File: config.mk
export PLATFORM = ihp-sg13g2
export DESIGN_NAME = dma_copy
export DESIGN_NICKNAME = d
export VERILOG_FILES = /design/src/rtl/dma_copy.sv
export SDC_FILE = /design/constraint.sdc
export NUM_CORES = 1
export LEC_CHECK = 0
export BUFFER_PORTS_ARGS = -buffer_cell sg13g2_buf_2
export CORE_ASPECT_RATIO = 2
export CORE_MARGIN = 18
export CORE_UTILIZATION = 29
export DETAILED_ROUTE_END_ITERATION = 16
export PLACE_DENSITY = 0.54
export RECOVER_POWER = 100
export SETUP_SLACK_MARGIN = 0.02
export SLEW_MARGIN = 30
export SYNTH_ARGS = -nofsm -noshare
export SYNTH_HDL_FRONTEND = slang
export SYNTH_SLANG_ARGS = --single-unit
File: constraint.sdc
create_clock -name clk_i -period 3.5 [get_ports clk_i]
set_input_delay 0.7 -clock clk_i [delete_from_list [all_inputs] [get_ports clk_i]]
set_output_delay 0.7 -clock clk_i [all_outputs]
set_load 0.01 [all_outputs]
File: src/rtl/dma_copy.sv
// Single-channel word-copy DMA: register-port responder for setup/status and a
// one-outstanding-transaction bus initiator that copies LEN words SRC -> DST.
module dma_copy (
    input  logic        clk_i,
    input  logic        rst_ni,
    input  logic        dma_req_i,
    input  logic        dma_we_i,
    input  logic [3:0]  dma_be_i,
    input  logic [31:0] dma_addr_i,
    input  logic [31:0] dma_wdata_i,
    output logic        dma_rvalid_o,
    output logic [31:0] dma_rdata_o,
    output logic        dma_err_o,
    output logic        host_req_o,
    output logic        host_we_o,
    output logic [3:0]  host_be_o,
    output logic [31:0] host_addr_o,
    output logic [31:0] host_wdata_o,
    input  logic        host_gnt_i,
    input  logic        host_rvalid_i,
    input  logic [31:0] host_rdata_i,
    input  logic        host_err_i,
    output logic        dma_intr_o
);
    typedef enum logic [2:0] {IDLE, RD_REQ, RD_WAIT, WR_REQ, WR_WAIT} state_t;

    localparam logic [7:0] OFF_SRC = 8'h00, OFF_DST = 8'h01, OFF_LEN = 8'h02,
                           OFF_CTRL = 8'h03, OFF_STATUS = 8'h04, OFF_REMAIN = 8'h05;

    state_t      state;
    logic [31:0] src, dst, cur_src, cur_dst, buffer;
    logic [15:0] len, remain;
    logic        irq_en, done, err;
    logic        busy, wr, start, unmapped;
    logic [7:0]  sel;
    logic [31:0] rd_data, merged;
    logic        unused_addr;

    assign busy         = (state != IDLE);
    assign sel          = dma_addr_i[9:2];
    assign wr           = dma_req_i && dma_we_i;
    assign start        = wr && (sel == OFF_CTRL) && dma_be_i[0] && dma_wdata_i[0];
    assign dma_intr_o   = irq_en && done;
    assign host_wdata_o = buffer;
    assign unused_addr  = ^{dma_addr_i[31:10], dma_addr_i[1:0]};

    always_comb begin
        rd_data  = '0;
        unmapped = 1'b0;
        case (sel)
            OFF_SRC:    rd_data = src;
            OFF_DST:    rd_data = dst;
            OFF_LEN:    rd_data = {16'h0, len};
            OFF_CTRL:   rd_data = {30'h0, irq_en, 1'b0};
            OFF_STATUS: rd_data = {29'h0, err, done, busy};
            OFF_REMAIN: rd_data = {16'h0, remain};
            default:    unmapped = 1'b1;
        endcase
    end

    // Byte-enable merge of write data over the register's current contents.
    always_comb begin
        merged = rd_data;
        for (int b = 0; b < 4; b++)
            if (dma_be_i[b]) merged[b*8 +: 8] = dma_wdata_i[b*8 +: 8];
    end

    always_ff @(posedge clk_i) begin
        if (!rst_ni) begin
            state        <= IDLE;
            src          <= '0;
            dst          <= '0;
            len          <= '0;
            remain       <= '0;
            cur_src      <= '0;
            cur_dst      <= '0;
            buffer       <= '0;
            irq_en       <= 1'b0;
            done         <= 1'b0;
            err          <= 1'b0;
            dma_rvalid_o <= 1'b0;
            dma_rdata_o  <= '0;
            dma_err_o    <= 1'b0;
            host_req_o   <= 1'b0;
            host_we_o    <= 1'b0;
            host_be_o    <= '0;
            host_addr_o  <= '0;
        end else begin
            dma_rvalid_o <= dma_req_i;
            dma_err_o    <= dma_req_i && unmapped;
            dma_rdata_o  <= (dma_req_i && !dma_we_i) ? rd_data : '0;

            if (wr) begin
                case (sel)
                    OFF_SRC:    if (!busy) src <= {merged[31:2], 2'b00};
                    OFF_DST:    if (!busy) dst <= {merged[31:2], 2'b00};
                    OFF_LEN:    if (!busy) len <= merged[15:0];
                    OFF_CTRL:   if (dma_be_i[0]) irq_en <= dma_wdata_i[1];
                    OFF_STATUS: if (dma_be_i[0]) begin
                        if (dma_wdata_i[1]) done <= 1'b0;
                        if (dma_wdata_i[2]) err  <= 1'b0;
                    end
                    default: ;
                endcase
            end

            // FSM updates come after register writes so hardware set of done/err wins over W1C.
            case (state)
                IDLE: if (start) begin
                    if (len == 16'd0) begin
                        done <= 1'b1;
                    end else begin
                        cur_src     <= src;
                        cur_dst     <= dst;
                        remain      <= len;
                        done        <= 1'b0;
                        err         <= 1'b0;
                        state       <= RD_REQ;
                        host_req_o  <= 1'b1;
                        host_we_o   <= 1'b0;
                        host_be_o   <= 4'hF;
                        host_addr_o <= src;
                    end
                end
                RD_REQ: if (host_gnt_i) begin
                    state      <= RD_WAIT;
                    host_req_o <= 1'b0;
                    host_be_o  <= '0;
                end
                RD_WAIT: if (host_rvalid_i) begin
                    buffer <= host_rdata_i;
                    if (host_err_i) begin
                        err   <= 1'b1;
                        state <= IDLE;
                    end else begin
                        state       <= WR_REQ;
                        host_req_o  <= 1'b1;
                        host_we_o   <= 1'b1;
                        host_be_o   <= 4'hF;
                        host_addr_o <= cur_dst;
                    end
                end
                WR_REQ: if (host_gnt_i) begin
                    state      <= WR_WAIT;
                    host_req_o <= 1'b0;
                    host_we_o  <= 1'b0;
                    host_be_o  <= '0;
                end
                WR_WAIT: if (host_rvalid_i) begin
                    if (host_err_i) begin
                        err   <= 1'b1;
                        state <= IDLE;
                    end else begin
                        cur_src <= cur_src + 32'd4;
                        cur_dst <= cur_dst + 32'd4;
                        remain  <= remain - 16'd1;
                        if (remain == 16'd1) begin
                            done  <= 1'b1;
                            state <= IDLE;
                        end else begin
                            state       <= RD_REQ;
                            host_req_o  <= 1'b1;
                            host_we_o   <= 1'b0;
                            host_be_o   <= 4'hF;
                            host_addr_o <= cur_src + 32'd4;
                        end
                    end
                end
                default: state <= IDLE;
            endcase
        end
    end
endmodule

# == Word level (Yosys, flattened, before mapping) ==
# Cells that the tools add are included.
# word_totals
register_bits,266
output_inout_bits,105
in_bits,107
# classes
reduce_logical,30
n_eq_ne,20
bitwise_logic,1
add_sub_neg,3
muxes,80
# op_table
operator,count
32-bit 2-to-1 mux,13
32-bit case mux with 6 select lines,1
32-bit case mux with 2 select lines,2
32-bit case mux with 3 select lines,1
"32-bit by 3-bit adder with 32-bit output, second input constant",2
16-bit 2-to-1 mux,4
1-bit 2-to-1 mux,33
4-bit 2-to-1 mux,8
8-bit 2-to-1 mux,4
16-bit case mux with 2 select lines,1
3-bit 2-to-1 mux,6
"2-bit inequality test, second input constant",9
9-bit AND reduction,2
"16-bit by 1-bit equality test with 1-bit output, second input constant",1
"8-bit by 2-bit equality test with 1-bit output, second input constant",2
"8-bit by 3-bit equality test with 1-bit output, second input constant",2
16-bit logical NOT,1
4-bit case mux with 4 select lines,1
"16-bit by 1-bit subtractor with 16-bit output, second input constant",1
3-bit case mux with 5 select lines,1
3-bit AND reduction,4
"8-bit by 1-bit equality test with 1-bit output, second input constant",1
8-bit logical NOT,1
1-bit case mux with 4 select lines,2
19 further kinds,31

# == Longest topological paths before layout ==
# Gate-level depths: netlist of the first run.
# logic_depth
ltp_word,8
ltp_mapped,10
mapped_depth_nobuf,6

# == Worst setup path before layout of the first run ==
# Ideal clock, no wire load.
# synth_timing
kind,input-to-reg
start,input dma_addr_i[9]
end,register cur_dst[19]
required_time_ps,3375
cell_stages,10
path_buffers,4
setup_slack_ps,1619
arrival_ps,1755
cell_sequence,nor4_2 and4_1 buf_2 a21o_1 nand2b_1 buf_8 buf_8 buf_8 nor3_1 nor3_2
# synth_between
elab_chain_len,6
# synth_lines
item,line_no,source
"start, declared",9,"input logic [31:0] dma_addr_i,"
8-bit by 2-bit equality test with 1-bit output,42,assign start = wr && (sel == OFF_CTRL) && dma_be_i[0] && dma_wdata_i[0];
1-bit logical AND (3 in a row),42,
2-bit inequality test (no source line),n/a,
5-bit AND reduction (no source line),n/a,
"end signal, assigned",114,cur_dst <= dst;
"end signal, assigned",155,cur_dst <= cur_dst + 32'd4;
"end, declared",31,"logic [31:0] src, dst, cur_src, cur_dst, buffer;"
# No other way between the ends.
# A chain may end at the register's enable or synchronous reset.

# == Worst setup path in the final report of the first run ==
# layout_timing
start,register cur_src[2]
end,register host_addr_o[19]
# layout_between
elab_chain_len,5
# layout_lines
item,line_no,source
"start, declared",31,
"start signal, assigned",113,cur_src <= src;
"start signal, assigned",154,cur_src <= cur_src + 32'd4;
32-bit by 3-bit adder with 32-bit output,165,host_addr_o <= cur_src + 32'd4;
32-bit 2-to-1 mux,157,if (remain == 16'd1) begin
32-bit 2-to-1 mux,150,if (host_err_i) begin
32-bit 2-to-1 mux,149,WR_WAIT: if (host_rvalid_i) begin
32-bit case mux with 3 select lines,108,case (state)
"end signal, assigned",122,host_addr_o <= src;
"end signal, assigned",140,host_addr_o <= cur_dst;
"end signal, assigned",165,
"end, declared",17,"output logic [31:0] host_addr_o,"
# No other way between the ends. The select of a mux whose other input is x is not followed.

==> run_summary.xml, run 1 <==
<?xml version="1.0" encoding="UTF-8"?>
<metrics>
  <group name="floorplanning">
    <metric name="floorplan.die.width" unit="um">250</metric>
    <metric name="fp.dieArea" unit="mm^2">0.116</metric>
    <metric name="num_io_pins" unit="">212</metric>
    <metric name="floorplan.tapcells" unit="">0</metric>
    <metric name="coreArea" unit="mm^2">0.0902</metric>
    <metric name="die_h" unit="um">463</metric>
    <metric name="initial_utilization" unit="%">29.3</metric>
    <metric name="core.rowCount" unit="">112</metric>
  </group>
  <group name="run_status">
    <metric name="outcome" unit="">finished, final reports clean</metric>
  </group>
  <group name="placement">
    <metric name="io_buffers" unit="">185</metric>
    <metric name="place.detailed.hpwl" unit="um">53800</metric>
    <metric name="routabilityCongestion" unit="">0.500</metric>
  </group>
  <group name="yosys">
    <metric name="synthCells" unit="">1708</metric>
    <metric name="syn-cell-area" unit="mm^2">0.0265</metric>
    <metric name="ys_warn_count" unit="">1</metric>
    <metric name="register_area_share_after_synthesis" unit="%">47.4</metric>
    <metric name="synth_largest_area_cell" unit="">dfrbpq_1</metric>
    <metric name="synth_area_leaders" unit="">dfrbpq_1, o21ai_1, a21oi_1</metric>
    <metric name="netlist-cell-type-count" unit="">41</metric>
    <metric name="synth_top_area_share" unit="%">47.4</metric>
    <metric name="synth_ff_type" unit="">dfrbpq_1</metric>
    <metric name="synthesis.area_per_instance" unit="um^2">15.5</metric>
    <metric name="synth.ff_latch_count" unit="">256</metric>
  </group>
  <group name="sta">
    <metric name="fmax" unit="GHz">0.373</metric>
    <metric name="report.final.slew_viol_count" unit="">0</metric>
    <metric name="layout_min_cycle_time" unit="ps">2680</metric>
    <metric name="fanout_violations" unit="">0</metric>
    <metric name="holdWs" unit="ps">294</metric>
    <metric name="fin_crit_sh" unit="%">76.7</metric>
    <metric name="worst_clock_skew" unit="ps">6.11</metric>
    <metric name="setup_repair_after_global_routing_missed_its_margin" unit="">false</metric>
    <metric name="setup-tns-final" unit="ps">0</metric>
    <metric name="slew_headroom" unit="%">55.0</metric>
    <metric name="setup-violations-final" unit="">0</metric>
    <metric name="worst-slew-pin-transition" unit="ps">1130</metric>
    <metric name="finalHoldViolations" unit="">0</metric>
  </group>
  <group name="power_and_ir_drop">
    <metric name="ir_worst_vdd" unit="uV">3450</metric>
    <metric name="powerDensity" unit="mW/mm^2">218</metric>
    <metric name="total_leakage_power" unit="nW">3800</metric>
  </group>
  <group name="routing">
    <metric name="post-route-drc-count" unit="">0</metric>
    <metric name="detail_route.vias_per_cell" unit="">6.27</metric>
    <metric name="detailroute.via_count" unit="">13700</metric>
    <metric name="detail_route.iter0.violations" unit="">989</metric>
    <metric name="antenna_violating_nets_post_route" unit="">0</metric>
    <metric name="totalWireLength" unit="um">66100</metric>
    <metric name="wl_per_cell" unit="um">30.3</metric>
    <metric name="drt_pre_antenna_iters" unit="">7</metric>
  </group>
  <group name="final_layout">
    <metric name="post_route_cells_drive_above_1_share" unit="%">5.82</metric>
    <metric name="filler_cell_count" unit="">6019</metric>
    <metric name="synthToLayoutAreaGrowth" unit="%">17.0</metric>
    <metric name="mostFrequentLayoutCell" unit="">buf_1</metric>
    <metric name="final_nets" unit="">2292</metric>
    <metric name="antenna-diode-count" unit="">0</metric>
    <metric name="final_cell_mix" unit="">buf_1, dfrbpq_1, tiehi</metric>
  </group>
  <group name="critical_path">
    <metric name="critical_path.startpoint_type" unit="">register</metric>
    <metric name="worstPathMaxFanout" unit="">8</metric>
    <metric name="cp_data_arrival_time" unit="ps">2830</metric>
    <metric name="worst-endpoint-required" unit="ps">3640</metric>
    <metric name="endpoint_kind" unit="">register</metric>
    <metric name="kind_of_critical_path" unit="">reg -&gt; reg</metric>
  </group>
  <group name="grt">
    <metric name="gr-total-overflow" unit="">0</metric>
    <metric name="grt_pass1_wl" unit="um">98200</metric>
    <metric name="groute.usage.overall" unit="%">7.45</metric>
    <metric name="largest_net_degree_at_the_start_of_global_routing" unit="">9</metric>
    <metric name="grt_antenna_before_repair" unit="">0</metric>
    <metric name="grt_pass1_vias" unit="">13100</metric>
  </group>
  <group name="cts">
    <metric name="cts_root_buffer" unit="">buf_16</metric>
    <metric name="post_cts_resize_count" unit="">0</metric>
    <metric name="clock_tree.buffer_depth" unit="">3</metric>
    <metric name="clkTransAtPathRegs" unit="ps">20</metric>
    <metric name="worst_skew_pair.late_latency" unit="ps">270</metric>
    <metric name="tritoncts_clock_tree" unit="">done</metric>
    <metric name="cts.sinks" unit="">256</metric>
    <metric name="cts-htree-levels" unit="">3</metric>
    <metric name="cts_made_buffers" unit="">41</metric>
    <metric name="cts_setup_buffers" unit="">0</metric>
    <metric name="cts_hold_buf" unit="">0</metric>
  </group>
  <group name="run">
    <metric name="cap_violations" unit="">0</metric>
  </group>
  <group name="min_path">
    <metric name="hp-class" unit="">reg -&gt; reg</metric>
  </group>
</metrics>
==> flip-flops by register name, summed over array words and instances, names as in the netlist <==
| signal | flops |
|---|---|
| host_addr_o | 30 |
| host_be_o | 1 |
| dst | 30 |
| remain | 16 |
| dma_rdata_o | 32 |
| len | 16 |
| cur_dst | 30 |
| host_wdata_o | 32 |
| src | 30 |
| dma_rvalid_o | 1 |
| state | 3 |
| err | 1 |
| irq_en | 1 |
| cur_src | 30 |
| host_we_o | 1 |
| done | 1 |
| dma_err_o | 1 |
==> per-layer routing <==
| metal | wire, um | up-vias | GRT usage, % |
|---|---|---|---|
| Metal3 | 26400 | 511 | 10.4 |
| Metal1 | - | 6909 | - |
| Metal4 | 4540 | 4 | 0.574 |
| Metal2 | 35100 | 6265 | 19.8 |
| Metal5 | 26 | - | 0 |
==> critical path: stages, from the launching register on <==
cell and delay (ps):
dfrbpq_1 270, nand4_1 510, nor4_1 1030, nand3_1 320
xnor2_1 150, a221oi_1 170, a21oi_1 100
==> power by group <==
group | internal [mW] | total [mW] | switching (mW)
clock | 1.71 | 2.63 | 0.919
sequential | 3.97 | 3.97 | 0.000422
combinational | 0.0498 | 0.160 | 0.110
==> through the flow <==
step,power [mW],util [%],cell area (um^2),worst slack [ps],std cells
floorplan,4.09,-,28300,1620,1964
global placement,4.16,32.6,29400,991,2142
detailed placement,4.16,32.6,29400,919,2142
CTS,6.80,34.6,31200,1220,2183
global route,6.94,34.3,31000,661,2183
finish,6.75,34.3,31000,816,2183
==> cells by family after synthesis <==
group	Yosys count	synth area share, %
simple gates	648	21.7
compound gates	518	19.2
flops	256	47.4
buf+inv	231	8.26
xor+xnor	28	1.54
mux	25	1.79
other cells	2	0.0549
==> path summary, 6_finish.rpt <==
path                         start                to  slack, ps  cells past startpoint
setup / recovery        cur_src[2]   host_addr_o[19]        820                      6
hold / removal    host_wdata_o[11]  host_wdata_o[11]        290                      2
setup reg to reg        cur_src[2]   host_addr_o[19]        820                      6
hold reg to reg   host_wdata_o[11]  host_wdata_o[11]        290                      2
==> cell usage after synthesis, types with 16 or more instances <==
cell type	count
nand2b_1	42
nor2_1	115
a21oi_1	169
buf_4	27
and2_1	81
a21o_1	21
nor4_1	16
buf_2	28
nand3_1	136
buf_1	112
nand4_1	17
inv_1	42
mux2_1	24
a221oi_1	28
nand2_1	130
buf_8	20
a22oi_1	88
nor3_1	48
o21ai_1	211
dfrbpq_1	256
==> cell type report <==
cell class	count	area, um^2	area share, %
sequential	256	12500	40.5
multi-input combinational	1219	11700	37.6
timing repair buffer	366	2800	9.04
tie	258	1870	6.05
clock buffer	41	1860	6.01
inverter	43	234	0.756
Power figures use the tool's default switching activity.
==> run 2: changes to the inputs <==
Settings changed: ABC_AREA set to 1, PLACE_DENSITY 0.54 to 0.55.
Clock period 3.5 ns to 2.5 ns, I/O delays scaled along.
==> run_summary.xml, run 2 <==
<?xml version="1.0" encoding="UTF-8"?>
<metrics>
  <group name="yosys">
    <metric name="synth_area_leaders" unit="">dfrbpq_1, o21ai_1, a21oi_1</metric>
    <metric name="synthesis.area_per_instance" unit="um^2">15.1</metric>
    <metric name="register_area_share_after_synthesis" unit="%">52.8</metric>
    <metric name="cell_with_the_most_instances_after_synthesis" unit="">o21ai_1</metric>
    <metric name="netlist-cell-type-count" unit="">33</metric>
    <metric name="synth_top_area_share" unit="%">52.8</metric>
    <metric name="ys_warn_count" unit="">1</metric>
    <metric name="post_synth_most_frequent_cells" unit="">o21ai_1, a21oi_1, dfrbpq_1, inv_1, nand2_1</metric>
    <metric name="synth_largest_area_cell" unit="">dfrbpq_1</metric>
    <metric name="synth.ff_latch_count" unit="">256</metric>
    <metric name="synthCells" unit="">1577</metric>
    <metric name="syn-cell-area" unit="mm^2">0.0238</metric>
    <metric name="synth_ff_type" unit="">dfrbpq_1</metric>
  </group>
  <group name="sta">
    <metric name="fanout_violations" unit="">1</metric>
    <metric name="setup-violations-final" unit="">0</metric>
    <metric name="slew_headroom" unit="%">82.9</metric>
    <metric name="fmax" unit="GHz">0.427</metric>
    <metric name="layout_setup_ws" unit="ps">157</metric>
    <metric name="finalHoldViolations" unit="">0</metric>
    <metric name="layout_min_cycle_time" unit="ps">2340</metric>
    <metric name="report.final.slew_viol_count" unit="">0</metric>
    <metric name="worst_clock_skew" unit="ps">5.33</metric>
    <metric name="setup_repair_after_global_routing_missed_its_margin" unit="">true</metric>
    <metric name="fin_crit_sh" unit="%">93.7</metric>
    <metric name="holdWs" unit="ps">281</metric>
    <metric name="worst-slew-pin-transition" unit="ps">429</metric>
  </group>
  <group name="cts">
    <metric name="cts.sinks" unit="">256</metric>
    <metric name="cts-htree-levels" unit="">3</metric>
    <metric name="clkTransAtPathRegs" unit="ps">20</metric>
    <metric name="cts_made_buffers" unit="">41</metric>
    <metric name="tritoncts_clock_tree" unit="">done</metric>
    <metric name="worst_skew_pair.late_latency" unit="ps">270</metric>
    <metric name="cts_root_buffer" unit="">buf_16</metric>
    <metric name="clock_tree.buffer_depth" unit="">3</metric>
  </group>
  <group name="placement">
    <metric name="routabilityCongestion" unit="">0.532</metric>
    <metric name="io_buffers" unit="">185</metric>
    <metric name="post-place-cells" unit="">2156</metric>
    <metric name="place_ws" unit="ps">-42.3</metric>
    <metric name="post_dp_cell_area" unit="mm^2">0.0286</metric>
    <metric name="place.detailed.hpwl" unit="um">47400</metric>
  </group>
  <group name="critical_path">
    <metric name="cp_data_arrival_time" unit="ps">2480</metric>
    <metric name="critical_path.startpoint_type" unit="">input pin</metric>
    <metric name="kind_of_critical_path" unit="">in -&gt; reg</metric>
    <metric name="worstPathMaxFanout" unit="">8</metric>
    <metric name="worst-endpoint-required" unit="ps">2640</metric>
    <metric name="endpoint_kind" unit="">register</metric>
    <metric name="worst-r2r-setup-slack" unit="ps">200</metric>
    <metric name="r2r-start" unit="">cur_src[2]</metric>
    <metric name="worst_setup_path_startpoint" unit="">dma_addr_i[8]</metric>
  </group>
  <group name="routing">
    <metric name="antenna_violating_nets_post_route" unit="">0</metric>
    <metric name="wl_per_cell" unit="um">26.4</metric>
    <metric name="detail_route.iter0.violations" unit="">742</metric>
    <metric name="totalWireLength" unit="um">58200</metric>
    <metric name="detail_route.vias_per_cell" unit="">5.72</metric>
    <metric name="drt_pre_antenna_iters" unit="">5</metric>
    <metric name="detailroute.via_count" unit="">12600</metric>
    <metric name="post-route-drc-count" unit="">0</metric>
  </group>
  <group name="power_and_ir_drop">
    <metric name="ir_worst_vdd" unit="uV">5240</metric>
    <metric name="total_leakage_power" unit="nW">3270</metric>
    <metric name="powerDensity" unit="mW/mm^2">313</metric>
  </group>
  <group name="min_path">
    <metric name="hp-class" unit="">reg -&gt; reg</metric>
    <metric name="hp-start" unit="">host_wdata_o[2]</metric>
  </group>
  <group name="grt">
    <metric name="largest_net_degree_at_the_start_of_global_routing" unit="">9</metric>
    <metric name="grt_antenna_before_repair" unit="">0</metric>
    <metric name="grt_pass1_wl" unit="um">88100</metric>
    <metric name="grt_pass1_vias" unit="">12500</metric>
    <metric name="gr-total-overflow" unit="">0</metric>
    <metric name="groute.usage.overall" unit="%">7.20</metric>
  </group>
  <group name="floorplanning">
    <metric name="coreArea" unit="mm^2">0.0810</metric>
    <metric name="initial_utilization" unit="%">29.4</metric>
    <metric name="fp.dieArea" unit="mm^2">0.105</metric>
    <metric name="floorplan.die.width" unit="um">238</metric>
    <metric name="num_io_pins" unit="">212</metric>
    <metric name="floorplan.tapcells" unit="">0</metric>
    <metric name="core.rowCount" unit="">106</metric>
    <metric name="die_h" unit="um">441</metric>
  </group>
  <group name="final_layout">
    <metric name="fin_cells" unit="">2206</metric>
    <metric name="final_cell_mix" unit="">buf_1, o21ai_1, a21oi_1</metric>
    <metric name="final_cell_area" unit="mm^2">0.0302</metric>
    <metric name="final_core_util" unit="%">37.2</metric>
    <metric name="mostFrequentLayoutCell" unit="">buf_1</metric>
    <metric name="final_nets" unit="">2314</metric>
    <metric name="post_route_cells_drive_above_1_share" unit="%">7.85</metric>
    <metric name="synthToLayoutAreaGrowth" unit="%">26.9</metric>
  </group>
  <group name="run_status">
    <metric name="outcome" unit="">finished, violations left</metric>
    <metric name="failed_checks" unit="">max-fanout violations</metric>
  </group>
  <group name="run">
    <metric name="cap_violations" unit="">0</metric>
  </group>
</metrics>
[run 2: cell count changes in the layout (fill, tap and decap cells not counted), moves of 14 or more]
cell,previous run,this run
buf_1,287,350
nand2b_1,42,15
nor3_1,50,22
buf_2,79,93
nand3_1,136,54
and2_1,81,17
inv_1,43,152
a22oi_1,88,50
o21ai_1,211,275
a21oi_1,169,257
mux2_1,24,0
[run 2: worst max-delay path: stages]
cell,delay [ps]
buf_2,60
nor4_1,150
nand2b_1,110
nor2_1,90
nand2_1,100
nor2_1,120
nand3_1,120
inv_1,60
nand2_1,70
nand2_1,40
and2_1,130
nand3_1,130
nor2_1,70
buf_1,220
buf_1,160
buf_1,180
o21ai_1,90
a21oi_1,70
[run 2: stage by stage]
| step | TNS (ps) | power [mW] |
|---|---|---|
| final | 0 | 9.43 |
| after global routing | -240 | 9.67 |
| after CTS | 0 | 9.49 |
| after detailed placement | -76.2 | 5.80 |
| after global placement | 0 | 5.80 |
| after floorplan | 0 | 5.71 |
[run 2: kinds of logic (layout without fill, tap and decap cells)]
family                 Yosys count  in the layout  synth area share, %
AO/OA/AOI/OAI                  622            622                 24.9
AND/OR/NAND/NOR                416            416                 14.6
buffers and inverters          273            645                 7.21
flip-flops                     256            256                 52.8
XOR/XNOR                         8              8                0.489
other                            2            259               0.0611
[run 2: what timing repair did]
action | 4_1_cts | 5_1_grt
hold buffers | 0 | 0
endpoints found under the setup margin | 0 | 15
gates resized for setup | 0 | 9
setup buffers | 0 | 8
[run 2: final cells by class]
type	instances	area [um^2]
multi-input combinational	1046	9540
sequential	256	12500
timing repair buffer	450	3490
fill	5370	50800
inverter	154	842
clock buffer	41	1860
antenna	1	5.44
tie	258	1870
[run 2: path summary, 6_finish.rpt]
| path | end | depth (start not counted) |
|---|---|---|
| worst max-delay path | host_addr_o[8] | 18 |
| worst min-delay path | host_wdata_o[2] | 2 |
| worst min register to register | host_wdata_o[2] | 2 |
| worst max register to register | host_addr_o[27] | 19 |
[run 2: per-layer routing]
layer | up-vias | track usage, % | routed length, um
Metal1 | 6670 | - | -
Metal2 | 5653 | 19.1 | 32100
Metal3 | 303 | 10.4 | 23800
Metal4 | 2 | 0.228 | 2330
Metal5 | - | 0 | 0
[run 2: where the power goes]
group	switching (mW)	internal [mW]
combinational	0.147	0.0590
sequential	0.00146	5.55
clock	1.28	2.39
total	1.43	8.00
==> run 3: changes to the inputs <==
Settings changed: ABC_AREA 1 to unset, PLACE_DENSITY 0.55 to 0.54.
==> run_summary.xml, run 3 (same netlist as run 1, synthesis figures left out) <==
<?xml version="1.0" encoding="UTF-8"?>
<metrics>
  <group name="cts">
    <metric name="tritoncts_clock_tree" unit="">done</metric>
    <metric name="cts-htree-levels" unit="">3</metric>
    <metric name="cts_made_buffers" unit="">41</metric>
    <metric name="cts.sinks" unit="">256</metric>
    <metric name="post_cts_resize_count" unit="">0</metric>
    <metric name="clock_tree.buffer_depth" unit="">3</metric>
    <metric name="cts_setup_buffers" unit="">0</metric>
    <metric name="worst_skew_pair.late_latency" unit="ps">270</metric>
    <metric name="cts_hold_buf" unit="">0</metric>
    <metric name="clkTransAtPathRegs" unit="ps">30</metric>
    <metric name="cts_root_buffer" unit="">buf_16</metric>
  </group>
  <group name="sta">
    <metric name="setup-tns-final" unit="ps">0</metric>
    <metric name="holdWs" unit="ps">295</metric>
    <metric name="fanout_violations" unit="">0</metric>
    <metric name="setup-violations-final" unit="">0</metric>
    <metric name="worst-slew-pin-transition" unit="ps">670</metric>
    <metric name="finalHoldViolations" unit="">0</metric>
    <metric name="report.final.slew_viol_count" unit="">0</metric>
    <metric name="worst_clock_skew" unit="ps">9.77</metric>
    <metric name="slew_headroom" unit="%">73.3</metric>
    <metric name="layout_min_cycle_time" unit="ps">2200</metric>
    <metric name="setup_repair_after_global_routing_missed_its_margin" unit="">false</metric>
    <metric name="fin_crit_sh" unit="%">88.1</metric>
    <metric name="fmax" unit="GHz">0.454</metric>
  </group>
  <group name="routing">
    <metric name="detail_route.vias_per_cell" unit="">6.29</metric>
    <metric name="antenna_violating_nets_post_route" unit="">0</metric>
    <metric name="totalWireLength" unit="um">66900</metric>
    <metric name="detailroute.via_count" unit="">13900</metric>
    <metric name="drt_pre_antenna_iters" unit="">5</metric>
    <metric name="detail_route.iter0.violations" unit="">1071</metric>
    <metric name="post-route-drc-count" unit="">0</metric>
    <metric name="wl_per_cell" unit="um">30.2</metric>
  </group>
  <group name="critical_path">
    <metric name="worst-endpoint-required" unit="ps">2650</metric>
    <metric name="cp_data_arrival_time" unit="ps">2350</metric>
    <metric name="kind_of_critical_path" unit="">reg -&gt; reg</metric>
    <metric name="critical_path.startpoint_type" unit="">register</metric>
    <metric name="worstPathMaxFanout" unit="">6</metric>
    <metric name="r2r.worst_path.cells" unit="">6</metric>
    <metric name="endpoint_kind" unit="">register</metric>
  </group>
  <group name="min_path">
    <metric name="hp-class" unit="">reg -&gt; reg</metric>
    <metric name="hold-path-cell-count" unit="">2</metric>
  </group>
  <group name="power_and_ir_drop">
    <metric name="powerDensity" unit="mW/mm^2">303</metric>
    <metric name="post-layout-total-power" unit="mW">9.48</metric>
    <metric name="total_leakage_power" unit="nW">3780</metric>
    <metric name="ir_worst_vdd" unit="uV">4080</metric>
  </group>
  <group name="floorplanning">
    <metric name="die_h" unit="um">463</metric>
    <metric name="floorplan.die.width" unit="um">250</metric>
    <metric name="fp.dieArea" unit="mm^2">0.116</metric>
    <metric name="num_io_pins" unit="">212</metric>
    <metric name="floorplan.tapcells" unit="">0</metric>
    <metric name="initial_utilization" unit="%">29.3</metric>
    <metric name="coreArea" unit="mm^2">0.0902</metric>
    <metric name="core.rowCount" unit="">112</metric>
  </group>
  <group name="grt">
    <metric name="groute.usage.overall" unit="%">7.53</metric>
    <metric name="grt_pass1_wl" unit="um">99500</metric>
    <metric name="gr-total-overflow" unit="">0</metric>
    <metric name="largest_net_degree_at_the_start_of_global_routing" unit="">9</metric>
    <metric name="grt_pass1_vias" unit="">13200</metric>
    <metric name="grt_antenna_before_repair" unit="">0</metric>
  </group>
  <group name="placement">
    <metric name="post-place-cells" unit="">2174</metric>
    <metric name="place.detailed.hpwl" unit="um">54300</metric>
    <metric name="routabilityCongestion" unit="">0.499</metric>
    <metric name="io_buffers" unit="">185</metric>
    <metric name="post_dp_cell_area" unit="mm^2">0.0298</metric>
  </group>
  <group name="run_status">
    <metric name="outcome" unit="">finished, final reports clean</metric>
  </group>
  <group name="final_layout">
    <metric name="synthToLayoutAreaGrowth" unit="%">18.2</metric>
    <metric name="final_nets" unit="">2324</metric>
    <metric name="final_cell_area" unit="mm^2">0.0313</metric>
    <metric name="mostFrequentLayoutCell" unit="">buf_1</metric>
    <metric name="antenna-diode-count" unit="">0</metric>
    <metric name="filler_cell_count" unit="">6061</metric>
    <metric name="post_route_cells_drive_above_1_share" unit="%">6.28</metric>
    <metric name="fin_cells" unit="">2215</metric>
    <metric name="final_cell_mix" unit="">buf_1, dfrbpq_1, tiehi</metric>
  </group>
  <group name="run">
    <metric name="cap_violations" unit="">0</metric>
  </group>
</metrics>
-- run 3: changes by cell type in the layout (fill, tap and decap cells not counted), sizes merged, moves of 23 or more --
cell	before	now
mux2	0	24
nor3	29	52
a22oi	50	88
o21ai	275	211
inv	154	43
a21oi	262	170
nand2b	16	42
nand3	54	136
and2	17	81
buf	491	439
-- run 3: per-stage QoR --
stage | utilization (%) | setup WS, ps
after floorplan | - | 819
after global placement | 33.0 | 353
after detailed placement | 33.0 | 335
after CTS | 35.0 | 293
after global routing | 34.6 | 145
final | 34.6 | 296
-- run 3: cell type report --
class / instances / area [um^2] / area share [%]
Clock buffer: 41 / 1860 / 5.95
Inverter: 43 / 240 / 0.766
Multi-Input combinational cell: 1219 / 11700 / 37.3
Sequential cell: 256 / 12500 / 40.1
Tie cell: 258 / 1870 / 5.99
Timing Repair Buffer: 398 / 3070 / 9.83
-- run 3: worst paths after layout --
kind | start | endpoint | slack, ps
worst max-delay path | cur_dst[14] | cur_dst[23] | 300
worst min-delay path | host_wdata_o[8] | host_wdata_o[8] | 290
worst max register to register | cur_dst[14] | cur_dst[23] | 300
worst min register to register | host_wdata_o[8] | host_wdata_o[8] | 290
-- run 3: worst max-delay path: stages, from the launching register on --
cell	delay (ps)
dfrbpq_1	300
nand4_1	350
nor2_1	300
nand4_1	610
or4_1	300
a21oi_1	90
a21o_1	120
-- run 3: where the power goes --
| part | total [mW] | internal [mW] | switching (mW) |
|---|---|---|---|
| logic | 0.227 | 0.0712 | 0.155 |
| registers | 5.55 | 5.55 | 0.000689 |
| clock network | 3.70 | 2.39 | 1.31 |
| total | 9.48 | 8.01 | 1.46 |
-- run 3: routing by layer --
metal | vias up | wire, um | global-route usage (%)
Metal1 | 6991 | - | -
Metal2 | 6383 | 35800 | 20.4
Metal3 | 555 | 26800 | 10.5
Metal4 | 6 | 4190 | 0.228
Metal5 | - | 50 | 0
